<file path="config.mk">
export PLATFORM = asap7
export DESIGN_NAME = acorn128_tag_verify
export DESIGN_NICKNAME = d
export VERILOG_FILES = /design/src/rtl/acorn128_tag_verify.sv
export SDC_FILE = /design/constraint.sdc
export NUM_CORES = 1
export LEC_CHECK = 0
export ABC_CLOCK_PERIOD_IN_PS = 510
export BUFFER_PORTS_ARGS = -buffer_cell BUFx2_ASAP7_75t_R
export CORE_MARGIN = 2
export CORE_UTILIZATION = 60
export CORNER = BC
export CTS_CLUSTER_DIAMETER = 30
export CTS_CLUSTER_SIZE = 8
export DETAILED_ROUTE_END_ITERATION = 6
export PLACE_DENSITY_LB_ADDON = 0.08
export SLEW_MARGIN = 20
export SYNTH_ARGS = -nofsm -noshare
export SYNTH_HDL_FRONTEND = slang
export SYNTH_SLANG_ARGS = --single-unit
</file>
<file path="constraint.sdc">
# times in ps, capacitances in fF
create_clock -name clk -period 510 [get_ports clk]
set_input_delay 102 -clock clk [delete_from_list [all_inputs] [get_ports clk]]
set_output_delay 102 -clock clk [all_outputs]
set_load 0.5 [all_outputs]
</file>
<file path="src/rtl/acorn128_tag_verify.sv">
// ACORN-128 decryption-side tag check: runs the finalization steps from the
// post-ciphertext state and compares the last TAG_W keystream bits against
// the received tag. Only the pass/fail verdict ever leaves the block.
//
// state   | meaning
// --------+-----------------------------------------------------------
// ST_IDLE | waiting for start; verdict from the last run held on tag_ok
// ST_RUN  | one finalization step per cycle, capturing the last TAG_W ks
// ST_CMP  | constant-time compare, registers verdict and pulses done
module acorn128_tag_verify #(
   parameter int FIN_STEPS = 768,
   parameter int TAG_W     = 128,
   parameter int CNT_W     = 10
) (
   input  logic               clk,
   input  logic               rst,
   input  logic               start,
   input  logic [292:0]       state_in,
   input  logic [TAG_W-1:0]   tag_in,
   output logic               busy,
   output logic               done,
   output logic               tag_ok
);

   localparam int              IDX_W     = $clog2(TAG_W);
   localparam logic [CNT_W-1:0] CAP_START = CNT_W'(FIN_STEPS - TAG_W);
   localparam logic [CNT_W-1:0] LAST_STEP = CNT_W'(FIN_STEPS - 1);

   typedef enum logic [1:0] {
      ST_IDLE,
      ST_RUN,
      ST_CMP
   } state_t;

   state_t             state_q, state_d;
   logic [292:0]       s_q, s_d;
   logic [TAG_W-1:0]   t_q, t_d;
   logic [TAG_W-1:0]   acc_q, acc_d;
   logic [CNT_W-1:0]   cnt_q, cnt_d;
   logic               busy_q, busy_d;
   logic               done_q, done_d;
   logic               ok_q, ok_d;

   logic [292:0]       s_fb;
   logic [292:0]       s_step;
   logic               ks;
   logic               fbit;
   logic [IDX_W-1:0]   cap_idx;

   function automatic logic maj(input logic x, input logic y, input logic z);
      return (x & y) ^ (x & z) ^ (y & z);
   endfunction

   function automatic logic ch(input logic x, input logic y, input logic z);
      return (x & y) ^ (~x & z);
   endfunction

   // One ACORN state-update step with m=0, ca=1, cb=1. The six feedback
   // updates run from high to low index, so each reads only untouched bits.
   always_comb begin
      s_fb      = s_q;
      s_fb[289] = s_q[289] ^ s_q[235] ^ s_q[230];
      s_fb[230] = s_q[230] ^ s_q[196] ^ s_q[193];
      s_fb[193] = s_q[193] ^ s_q[160] ^ s_q[154];
      s_fb[154] = s_q[154] ^ s_q[111] ^ s_q[107];
      s_fb[107] = s_q[107] ^ s_q[66]  ^ s_q[61];
      s_fb[61]  = s_q[61]  ^ s_q[23]  ^ s_q[0];
      ks   = s_fb[12] ^ s_fb[154] ^ maj(s_fb[235], s_fb[61], s_fb[193])
           ^ ch(s_fb[230], s_fb[111], s_fb[66]);
      fbit = s_fb[0] ^ ~s_fb[107] ^ maj(s_fb[244], s_fb[23], s_fb[160])
           ^ s_fb[196] ^ ks;
      s_step = {fbit, s_fb[292:1]};
   end

   // Next-state and datapath control for IDLE/RUN/CMP.
   always_comb begin
      state_d = state_q;
      s_d     = s_q;
      t_d     = t_q;
      acc_d   = acc_q;
      cnt_d   = cnt_q;
      busy_d  = busy_q;
      done_d  = 1'b0;
      ok_d    = ok_q;
      cap_idx = IDX_W'(cnt_q - CAP_START);
      unique case (state_q)
         ST_IDLE: begin
            // The state register already reads IDLE while done is high; that
            // cycle still belongs to the finishing run, so start is ignored.
            if (start && !done_q) begin
               s_d     = state_in;
               t_d     = tag_in;
               acc_d   = '0;
               cnt_d   = '0;
               ok_d    = 1'b0;
               busy_d  = 1'b1;
               state_d = ST_RUN;
            end
         end
         ST_RUN: begin
            s_d = s_step;
            if (cnt_q >= CAP_START) begin
               acc_d[cap_idx] = ks;
            end
            cnt_d = cnt_q + CNT_W'(1);
            if (cnt_q == LAST_STEP) begin
               state_d = ST_CMP;
            end
         end
         ST_CMP: begin
            ok_d    = ~|(acc_q ^ t_q);
            done_d  = 1'b1;
            busy_d  = 1'b0;
            state_d = ST_IDLE;
         end
         default: state_d = ST_IDLE;
      endcase
   end

   // State and datapath registers, cleared asynchronously by rst low.
   always_ff @(posedge clk or negedge rst) begin
      if (!rst) begin
         state_q <= ST_IDLE;
         s_q     <= '0;
         t_q     <= '0;
         acc_q   <= '0;
         cnt_q   <= '0;
         busy_q  <= 1'b0;
         done_q  <= 1'b0;
         ok_q    <= 1'b0;
      end else begin
         state_q <= state_d;
         s_q     <= s_d;
         t_q     <= t_d;
         acc_q   <= acc_d;
         cnt_q   <= cnt_d;
         busy_q  <= busy_d;
         done_q  <= done_d;
         ok_q    <= ok_d;
      end
   end

   assign busy   = busy_q;
   assign done   = done_q;
   assign tag_ok = ok_q;

endmodule

</file>
==> run_results.csv, run 1 <==
group,metric,value,unit
global_route,grt_pass1_vias,27600,
global_route,grt-ovfl-total,0,
final_layout,n_antenna_cell,0,
final_layout,multi_input_area,195,um^2
die,die_h,30.9,um
die,initial_core_util,61.1,%
sta,whs,28.2,ps
placement,place_inst,3754,
status,status,"complete, no violations",
routing,via_count,30800,
die,fp.coreArea,709,um^2
sta,finalCritPeriodShare,67.5,%
routing,drc,0,
logic_synthesis,synth_common_cells,"564 x DFFASRHQNx1, 289 x NAND2x1, 286 x AOI21x1, 286 x OA211x2, 270 x AO21x1",
setup_path,cp_max_fo,80,
placement,gp_congestion,0.655,
cts,clkTransAtPathRegs,8,ps
sta,fmax,2900,MHz
power,power_density,13700,nW/um^2
sta,hold_violations,0,
sta,fin_tns_setup,0,ps
power,peakVddDrop,11.6,mV
setup_path,crit_path_end_kind,"flip-flop",
sta,skew,8.10,ps
cts,clock_sinks,564,
sta,slew_headroom,23.0,%
cts,clockRootBuffer,"BUFx8",
logic_synthesis,yosysWarnings,1,
sta,finalSetupViolCount,0,
logic_synthesis,synthCells,2714,
logic_synthesis,ys_types,39,
setup_path,path_class,"reg2reg",
setup_path,reg2regPathDepth,6,
final_layout,syn2layout_area_growth,17.4,%
routing,ant_nets,0,
final_layout,register_area,214,um^2
routing,wirelength,10600,um
cts,cts_hold_buf,0,
cts,clk_path_buf_depth,3,
setup_path,arrival,402,ps
logic_synthesis,synthTopCellsByArea,"DFFASRHQNx1 49%, AOI21x1 7.7%, OA211x2 7.7%",
setup_path,worstPathCellList,"INVx4 > NAND2x2 > BUFx6f > BUFx16f > OA211x2 > AOI21x1",
final_layout,fin_area,509,um^2
logic_synthesis,syn-mean-instance-area,0.160,um^2
placement,dp_hpwl,7670,um
cts,cts_tree,"done",
routing,drtIter0Drc,1106,
cts,htreeDepth,3,
power,p_leak,236,nW
routing,viasPerCell,8.01,
global_route,grt_usage,12.9,%
sta,worst_pin_slew,246,ps
logic_synthesis,synth.largest_area_cell,"DFFASRHQNx1",
global_route,grt_pass1_wl,15900,um
cts,cts_setup_buffers,0,
die,dieArea,953,um^2
placement,portBuffers,426,
setup_path,critPathRequiredTime,568,ps
flow_run,maxCapViolCount,0,
logic_synthesis,yosysMostFrequentCell,"DFFASRHQNx1",
logic_synthesis,syn_area,433,um^2
die,ios,427,
setup_path,cpPeakStageDelay,67,ps
routing,first_pass_iters,4,
final_layout,final_layout_size_suffix_gt1_share,30.4,%
sta,final_max_slew_viol_count,0,
placement,dpl-instance-area,482,um^2
routing,wl_per_cell,2.76,um
cts,cts_made_buffers,80,
final_layout,fill_cells,3522,
sta,grt_setup_unrepaired,"no",
setup_path,critical_path.slowest_cell,"DFFASRHQNx1",
final_layout,nets,4017,
die,die_w,30.9,um
cts,clk_latency,76,ps
logic_synthesis,synth-seq-cells,564,
logic_synthesis,yosysTopAreaCellShare,49.3,%
sta,fin_crit,344,ps
logic_synthesis,yosys_most_used_dff,"DFFASRHQNx1",
setup_path,reg2reg_slack,166,ps
hold_path,min_path_type,"in2async",
die,row_count,98,
final_layout,instances_no_fill,3844,
global_route,grt_max_degree,131,
setup_path,critPathLaunchType,"flip-flop",
cts,ctsResizeCount,0,
logic_synthesis,synth-seq-area-share,49.3,%
logic_synthesis,async_flop_share,100,%
[stage by stage]
step	utilization [%]	power [W]	setup slack, ps
after floorplan	-	0.00498	244
after global placement	68.0	0.00478	171
after detailed placement	68.0	0.00482	169
after CTS	71.7	0.00697	193
after global routing	71.8	0.00714	162
final	71.8	0.00696	166
[where the power goes]
group	internal [W]	leakage (nW)	switching, W
Clock	0.00140	25.9	0.000737
Combinational	0.00101	145	0.00109
Sequential	0.00222	64.8	0.000494
[cells by family (layout without fill, tap and decap cells)]
| logic type | after synthesis | in the layout | share of synthesized area [%] |
|---|---|---|---|
| XOR/XNOR | 59 | 59 | 2.20 |
| adder cells (fa/ha/maj) | 2 | 2 | 0.0606 |
| AND/OR/NAND/NOR | 670 | 670 | 14.3 |
| AO/OA/AOI/OAI | 1056 | 1056 | 28.4 |
| other | 1 | 564 | 0.0101 |
| flip-flops | 564 | 564 | 49.3 |
| buffers and inverters | 362 | 683 | 5.63 |
[cell type report]
type	instances	share of cell area (%)
Sequential cell	564	42.0
Multi-Input combinational cell	1787	38.4
Timing Repair Buffer	468	7.17
Clock buffer	83	4.97
Tie cell	564	4.85
Tap cell	246	1.41
Inverter	128	1.11
Clock inverter	4	0.100
[metal layers]
layer / GRT usage [%] / wire length [um] / up-vias
M7: 0.0871 / 7 / -
M6: 0 / 4 / 2
M5: 6.07 / 770 / 14
M4: 4.98 / 1560 / 484
M3: 23.7 / 4880 / 2466
M2: 29.6 / 3380 / 17100
M1: - / - / 10700
[state kept, by name, summed over array words and instances (netlist names)]
register  flops
acc_q       128
t_q         128
state_q       2
tag_ok        1
busy          1
s_q         293
cnt_q        10
done          1
[layout by cell type, fill, tap and decap left out, drive strengths merged]
cell and n:
NOR2 85, DFFASRHQN 564, AOI211 96, AO21 270
OR5 4, OA211 286, OA222 1, AO32 3
AOI21 286, XOR2 43, AND2 175, NAND2 289
MAJ 2, OAI22 36, BUF 551, OR3 6
XNOR2 16, AO22 27, INV 132, TIEHI 564
OR2 2, OAI21 13, AND4 1, OA21 8
AND3 41, NOR3 33, OR4 34, AO221 30
[worst paths after layout]
kind / start / to
hold / removal: rst / t_q[58]
setup / recovery: state_q[0] / s_q[196]
hold reg to reg: s_q[264] / s_q[264]
max in group asynchronous: rst / s_q[143]
min in group clk: s_q[264] / s_q[264]
setup reg to reg: state_q[0] / s_q[196]
[critical path: cells and delay by family, from the launching register on]
| kind | cells | cell delay [ps] |
|---|---|---|
| AO/OA/AOI/OAI | 2 | 61 |
| flip-flops | 1 | 67 |
| buffers and inverters | 3 | 90 |
| AND/OR/NAND/NOR | 1 | 37 |
Power figures use the tool's default switching activity.
==> run 2, diff against run 1 <==
Settings changed: ABC_CLOCK_PERIOD_IN_PS 510 to 330, CORE_UTILIZATION 60 to 59.
Clock period 510 ps to 330 ps, I/O delays scaled along.
==> run 2 against run 1 <==
  * Die area is 1.5% higher
  * Register-to-register slack worse by 150 ps
  * First-iteration DRC count grew 7.0%
  * Clock power grew 51%
  * Routed wire length grew 0.54%
  * Combinational power rose by 74%
  * Largest cell class unchanged
  * Sequential share of layout area shrank 0.55 points
  * Non-clock buffer count rose by 82
  * Design area grew 1.3%
  * Critical path depth fell by 1
==> run_results.csv, run 2 (synthesis gave the netlist of run 1 again) <==
group,metric,value,unit
power,power_frac_seq,37.8,%
sta,fin_crit,315,ps
cts,clockRootBuffer,"BUFx8",
setup_path,cpPeakStageDelay,79,ps
final_layout,layout_common_cells,"564 x DFFASRHQNx1, 564 x TIEHIx1, 485 x BUFx2, 288 x NAND2x1",
routing,wl_per_cell,2.72,um
die,dieArea,967,um^2
power,peakVddDrop,12.2,mV
placement,gp_congestion,0.649,
die,die_h,31.1,um
die,die_w,31.1,um
setup_path,cp_max_fo,134,
die,initial_core_util,60.0,%
sta,fmax,3170,MHz
global_route,grt_pass1_wl,16000,um
setup_path,rr_startpoint,"state_q[0]",
final_layout,largestRegisters,"s_q: 293 flops, acc_q: 128 flops, t_q: 128 flops",
sta,worst_pin_slew,245,ps
routing,viasPerCell,7.93,
final_layout,final_util,71.4,%
cts,htreeDepth,3,
routing,first_pass_iters,4,
die,ios,427,
setup_path,arrival,371,ps
global_route,grt_usage,12.8,%
flow_run,maxCapViolCount,0,
routing,via_count,31100,
die,fp.coreArea,722,um^2
hold_path,worstHoldStart,"tag_in[106]",
placement,place_inst,3779,
power,p_leak,241,nW
final_layout,final_layout_size_suffix_gt1_share,31.9,%
global_route,grt_pass1_vias,28300,
setup_path,crit_path_end_kind,"flip-flop",
cts,clock_sinks,564,
routing,wirelength,10700,um
final_layout,nets,4099,
placement,portBuffers,426,
sta,skew,8.09,ps
placement,pre_cts_slack,51.1,ps
routing,drc,0,
final_layout,instances_no_fill,3926,
sta,grt_setup_unrepaired,"no",
setup_path,critPathLaunchType,"flip-flop",
sta,hold_violations,0,
final_layout,largest_reg_flops,293,
power,power_frac_comb,33.1,%
cts,clk_latency,77,ps
routing,ant_nets,0,
final_layout,syn2layout_area_growth,19.0,%
placement,dp_hpwl,7780,um
sta,final_max_slew_viol_count,0,
setup_path,path_class,"reg2reg",
hold_path,min_path_type,"in2reg",
cts,clkTransAtPathRegs,8,ps
cts,clk_path_buf_depth,3,
global_route,grt_max_degree,145,
final_layout,largest_register,"s_q",
global_route,grt-ovfl-total,0,
power,power.switching,0.00384,W
power,p_int,0.00727,W
power,power_density,21600,nW/um^2
setup_path,crit_start,"state_q[0]",
final_layout,n_antenna_cell,0,
power,p_sw_share,34.6,%
setup_path,critPathRequiredTime,386,ps
sta,fin_tns_setup,0,ps
die,row_count,99,
sta,finalSetupViolCount,0,
power,pwr-share-clk,29.1,%
cts,cts_tree,"done",
sta,layout_setup_ws,14.6,ps
routing,drtIter0Drc,1183,
cts,ctsResizeCount,0,
setup_path,critical_path.slowest_cell,"OA211x2",
setup_path,worstPathCellList,"INVx4 > OA21x2 > BUFx6f > OA211x2 > AOI21x1",
status,status,"complete, no violations",
sta,slew_headroom,23.4,%
cts,cts_made_buffers,80,
sta,finalCritPeriodShare,95.6,%
[run 2: layer usage]
metal	global-route usage (%)	up-vias	wire (um)
M7	0.0288	-	5
M4	4.57	470	1510
M5	5.55	10	733
M2	29.2	17300	3430
M3	24.4	2544	4980
M6	0	4	0
M1	-	10900	-
[run 2: final timing paths]
check	endpoint	slack (ps)	cells past startpoint
min in group asynchronous	t_q[60]	13	3
min	t_q[106]	5	2
max	s_q[221]	15	5
max in group asynchronous	cnt_q[0]	129	5
min reg2reg	s_q[90]	38	1
max reg2reg	s_q[221]	15	5
[run 2: power by group through the flow]
stage | combinational [W] | clock (W) | sequential [W]
2_1_floorplan | 0.00364 | 0 | 0.00405
3_3_place_gp | 0.00363 | 0 | 0.00421
3_5_place_dp | 0.00366 | 0 | 0.00422
4_1_cts | 0.00369 | 0.00325 | 0.00420
5_1_grt | 0.00377 | 0.00334 | 0.00425
6_report | 0.00368 | 0.00323 | 0.00420
[run 2: through the flow]
step | power (W) | area [um^2] | hold WS [ps]
6_report | 0.0111 | 516 | 5.28
5_1_grt | 0.0114 | 516 | 0.0652
4_1_cts | 0.0111 | 515 | 0.0312
3_5_place_dp | 0.00788 | 485 | 38.5
3_3_place_gp | 0.00785 | 485 | 38.1
2_1_floorplan | 0.00769 | 458 | 36.2
[run 2: timing repair]
item | CTS | global route
endpoints found under the hold margin | 70 | 3
setup buffers | 0 | 0
hold buffers | 58 | 2
[run 2: worst max-delay path, delay by kind of cell (launching register included)]
kind	cells	cell delay, ps
AOI/OAI and AO/OA	3	116
DFF	1	67
buffers and inverters	2	41
[run 2: area by class of cell]
| cell class | count | area (um^2) |
|---|---|---|
| clock buffer | 80 | 24.3 |
| tap | 248 | 7.23 |
| clock inverter | 5 | 0.889 |
| fill | 3595 | 206 |
| timing repair buffer | 550 | 43.8 |
| multi-input combinational | 1787 | 195 |
| inverter | 128 | 5.64 |
| sequential | 564 | 214 |
| tie | 564 | 24.7 |
==> run 3, diff against run 2 <==
Settings changed: BUFFER_PORTS_ARGS -buffer_cell BUFx2_ASAP7_75t_R to -buffer_cell BUFx4_ASAP7_75t_R, CORE_UTILIZATION 59 to 55.
==> run 3 against run 2 <==
  * The run now ends with max-slew violations, negative setup slack unresolved
  * Cell count is 0.69% lower
  * Via count rose by 0.56%
  * Sequential share of layout area is 0.85 points lower
  * Sequential cell count unchanged
  * Critical path depth is 1 higher
  * Non-clock buffer count down 40
  * Power rose by 2.4%
  * Routed wire length rose by 1.7%
  * Critical endpoint is now s_q[225]
==> run_results.csv, run 3 (synthesis gave the netlist of run 1 again) <==
group,metric,value,unit
global_route,grt_max_degree,140,
final_layout,largest_register,"s_q",
routing,wl_per_cell,2.78,um
status,violations,"max-slew violations, negative setup slack",
status,status,"finished with violations",
hold_path,min_path_type,"in2async",
setup_path,reg2reg_slack,-30,ps
cts,clockRootBuffer,"BUFx8",
setup_path,crit_path_end_kind,"flip-flop",
placement,gp_congestion,0.612,
global_route,grt_pass1_vias,28200,
placement,dpl-instance-area,498,um^2
die,row_count,103,
final_layout,n_antenna_cell,0,
sta,slew_headroom,-11.5,%
cts,htreeDepth,3,
final_layout,syn2layout_area_growth,21.5,%
final_layout,layout_common_cells,"564 x DFFASRHQNx1, 564 x TIEHIx1, 425 x BUFx4, 288 x NAND2x1",
die,die_h,32.1,um
sta,fin_crit,360,ps
die,fp.coreArea,778,um^2
final_layout,nets,4059,
global_route,grt_pass1_wl,16300,um
setup_path,arrival,416,ps
routing,drc,0,
setup_path,path_common_cell,"BUFx6f",
setup_path,worstPathCellList,"INVx4 > NAND2x2 > BUFx6f > BUFx6f > OA211x2 > AOI21x1",
setup_path,cp_max_fo,119,
cts,clk_latency,78,ps
sta,finalSetupViolCount,40,
setup_path,cpPeakStageDelay,74,ps
die,ios,427,
routing,ant_nets,0,
power,power_density,21600,nW/um^2
sta,fin_tns_setup,-597,ps
sta,hold_violations,0,
cts,cts_tree,"done",
cts,clock_sinks,564,
setup_path,critPathRequiredTime,385,ps
setup_path,critPathLaunchType,"flip-flop",
cts,cts_made_buffers,80,
sta,final_max_slew_viol_count,43,
power,p_leak,254,nW
routing,drtIter0Drc,1176,
final_layout,fill_cells,3789,
final_layout,largest_reg_flops,293,
final_layout,fin_area,526,um^2
sta,finalCritPeriodShare,109,%
routing,via_count,31300,
placement,dp_hpwl,8010,um
routing,first_pass_iters,4,
final_layout,instances_no_fill,3899,
placement,portBuffers,426,
sta,skew,7.70,ps
sta,grt_setup_unrepaired,"no",
power,peakVddDrop,15.2,mV
die,dieArea,1030,um^2
setup_path,path_class,"reg2reg",
global_route,grt-ovfl-total,0,
routing,viasPerCell,8.03,
final_layout,final_layout_size_suffix_gt1_share,31.2,%
placement,place_inst,3790,
cts,clk_path_buf_depth,3,
sta,worst_pin_slew,357,ps
die,die_w,32.1,um
routing,wirelength,10800,um
final_layout,largestRegisters,"s_q: 293 flops, acc_q: 128 flops, t_q: 128 flops",
cts,clkTransAtPathRegs,8,ps
flow_run,maxCapViolCount,0,
cts,ctsResizeCount,0,
setup_path,critical_path.slowest_cell,"OA211x2",
sta,layout_setup_ws,-30.3,ps
sta,fmax,2780,MHz
global_route,grt_usage,12.3,%
die,initial_core_util,55.7,%
run 3: cell types whose count changed in the layout (fill, tap and decap cells not counted):
cell and delta:
BUFx24 -1, BUFx12 +1, BUFx16f +5, BUFx2 -465, BUFx4 +425, BUFx8 -1, BUFx3 +1, INVx8 -3
BUFx6f +1
run 3: repair_timing:
item / CTS / global route
setup buffers: 0 / 0
hold endpoints to repair: 40 / 0
hold buffers: 20 / 0
run 3: worst max-delay path, delay by kind of cell, from the launching register on:
| kind | cells | cell delay (ps) |
|---|---|---|
| AOI/OAI and AO/OA | 2 | 85 |
| buffers and inverters | 3 | 63 |
| DFF | 1 | 67 |
| and+or+nand+nor | 1 | 10 |
run 3: layout make-up:
| type | instances | area (um^2) | area share (%) |
|---|---|---|---|
| timing repair buffer | 510 | 52.8 | 10.0 |
| sequential | 564 | 214 | 40.6 |
| clock buffer | 86 | 26.3 | 4.99 |
| tie | 564 | 24.7 | 4.69 |
| inverter | 128 | 5.64 | 1.07 |
| tap | 258 | 7.52 | 1.43 |
| multi-input combinational | 1787 | 195 | 37.1 |
| clock inverter | 2 | 0.452 | 0.0859 |
run 3: per-layer routing:
layer,vias up,wire length [um],global-route usage (%)
M7,-,0,0
M6,0,0,0
M5,4,794,5.72
M4,484,1530,4.68
M3,2560,5020,23.0
M2,17500,3500,27.4
M1,10800,-,-
run 3: worst paths after layout:
kind                             from  cells past startpoint       end
setup / recovery           state_q[0]                      6  s_q[225]
hold / removal                    rst                      2    t_q[3]
setup reg to reg           state_q[0]                      6  s_q[225]
hold reg to reg                tag_ok                      1    tag_ok
max in group asynchronous         rst                      4  s_q[139]
min in group clk           tag_in[99]                      2   t_q[99]
run 3: power breakdown:
group          total [W]  switching, W  leakage (nW)  internal (W)
Clock            0.00340       0.00115          26.7       0.00225
Combinational    0.00378       0.00196           163       0.00182
Sequential       0.00421      0.000774          64.8       0.00344
Total             0.0114       0.00388           254       0.00751
run 3: through the flow:
step	hold WS, ps	utilization, %	total power [W]	worst slack (ps)
2_1_floorplan	36.2	-	0.00769	94.1
5_1_grt	2.42	67.7	0.0117	15.1
6_report	4.08	67.7	0.0114	-30.3
3_3_place_gp	38.0	64.0	0.00795	57.3
3_5_place_dp	38.1	64.0	0.00802	54.8
4_1_cts	0.807	67.6	0.0114	47.1
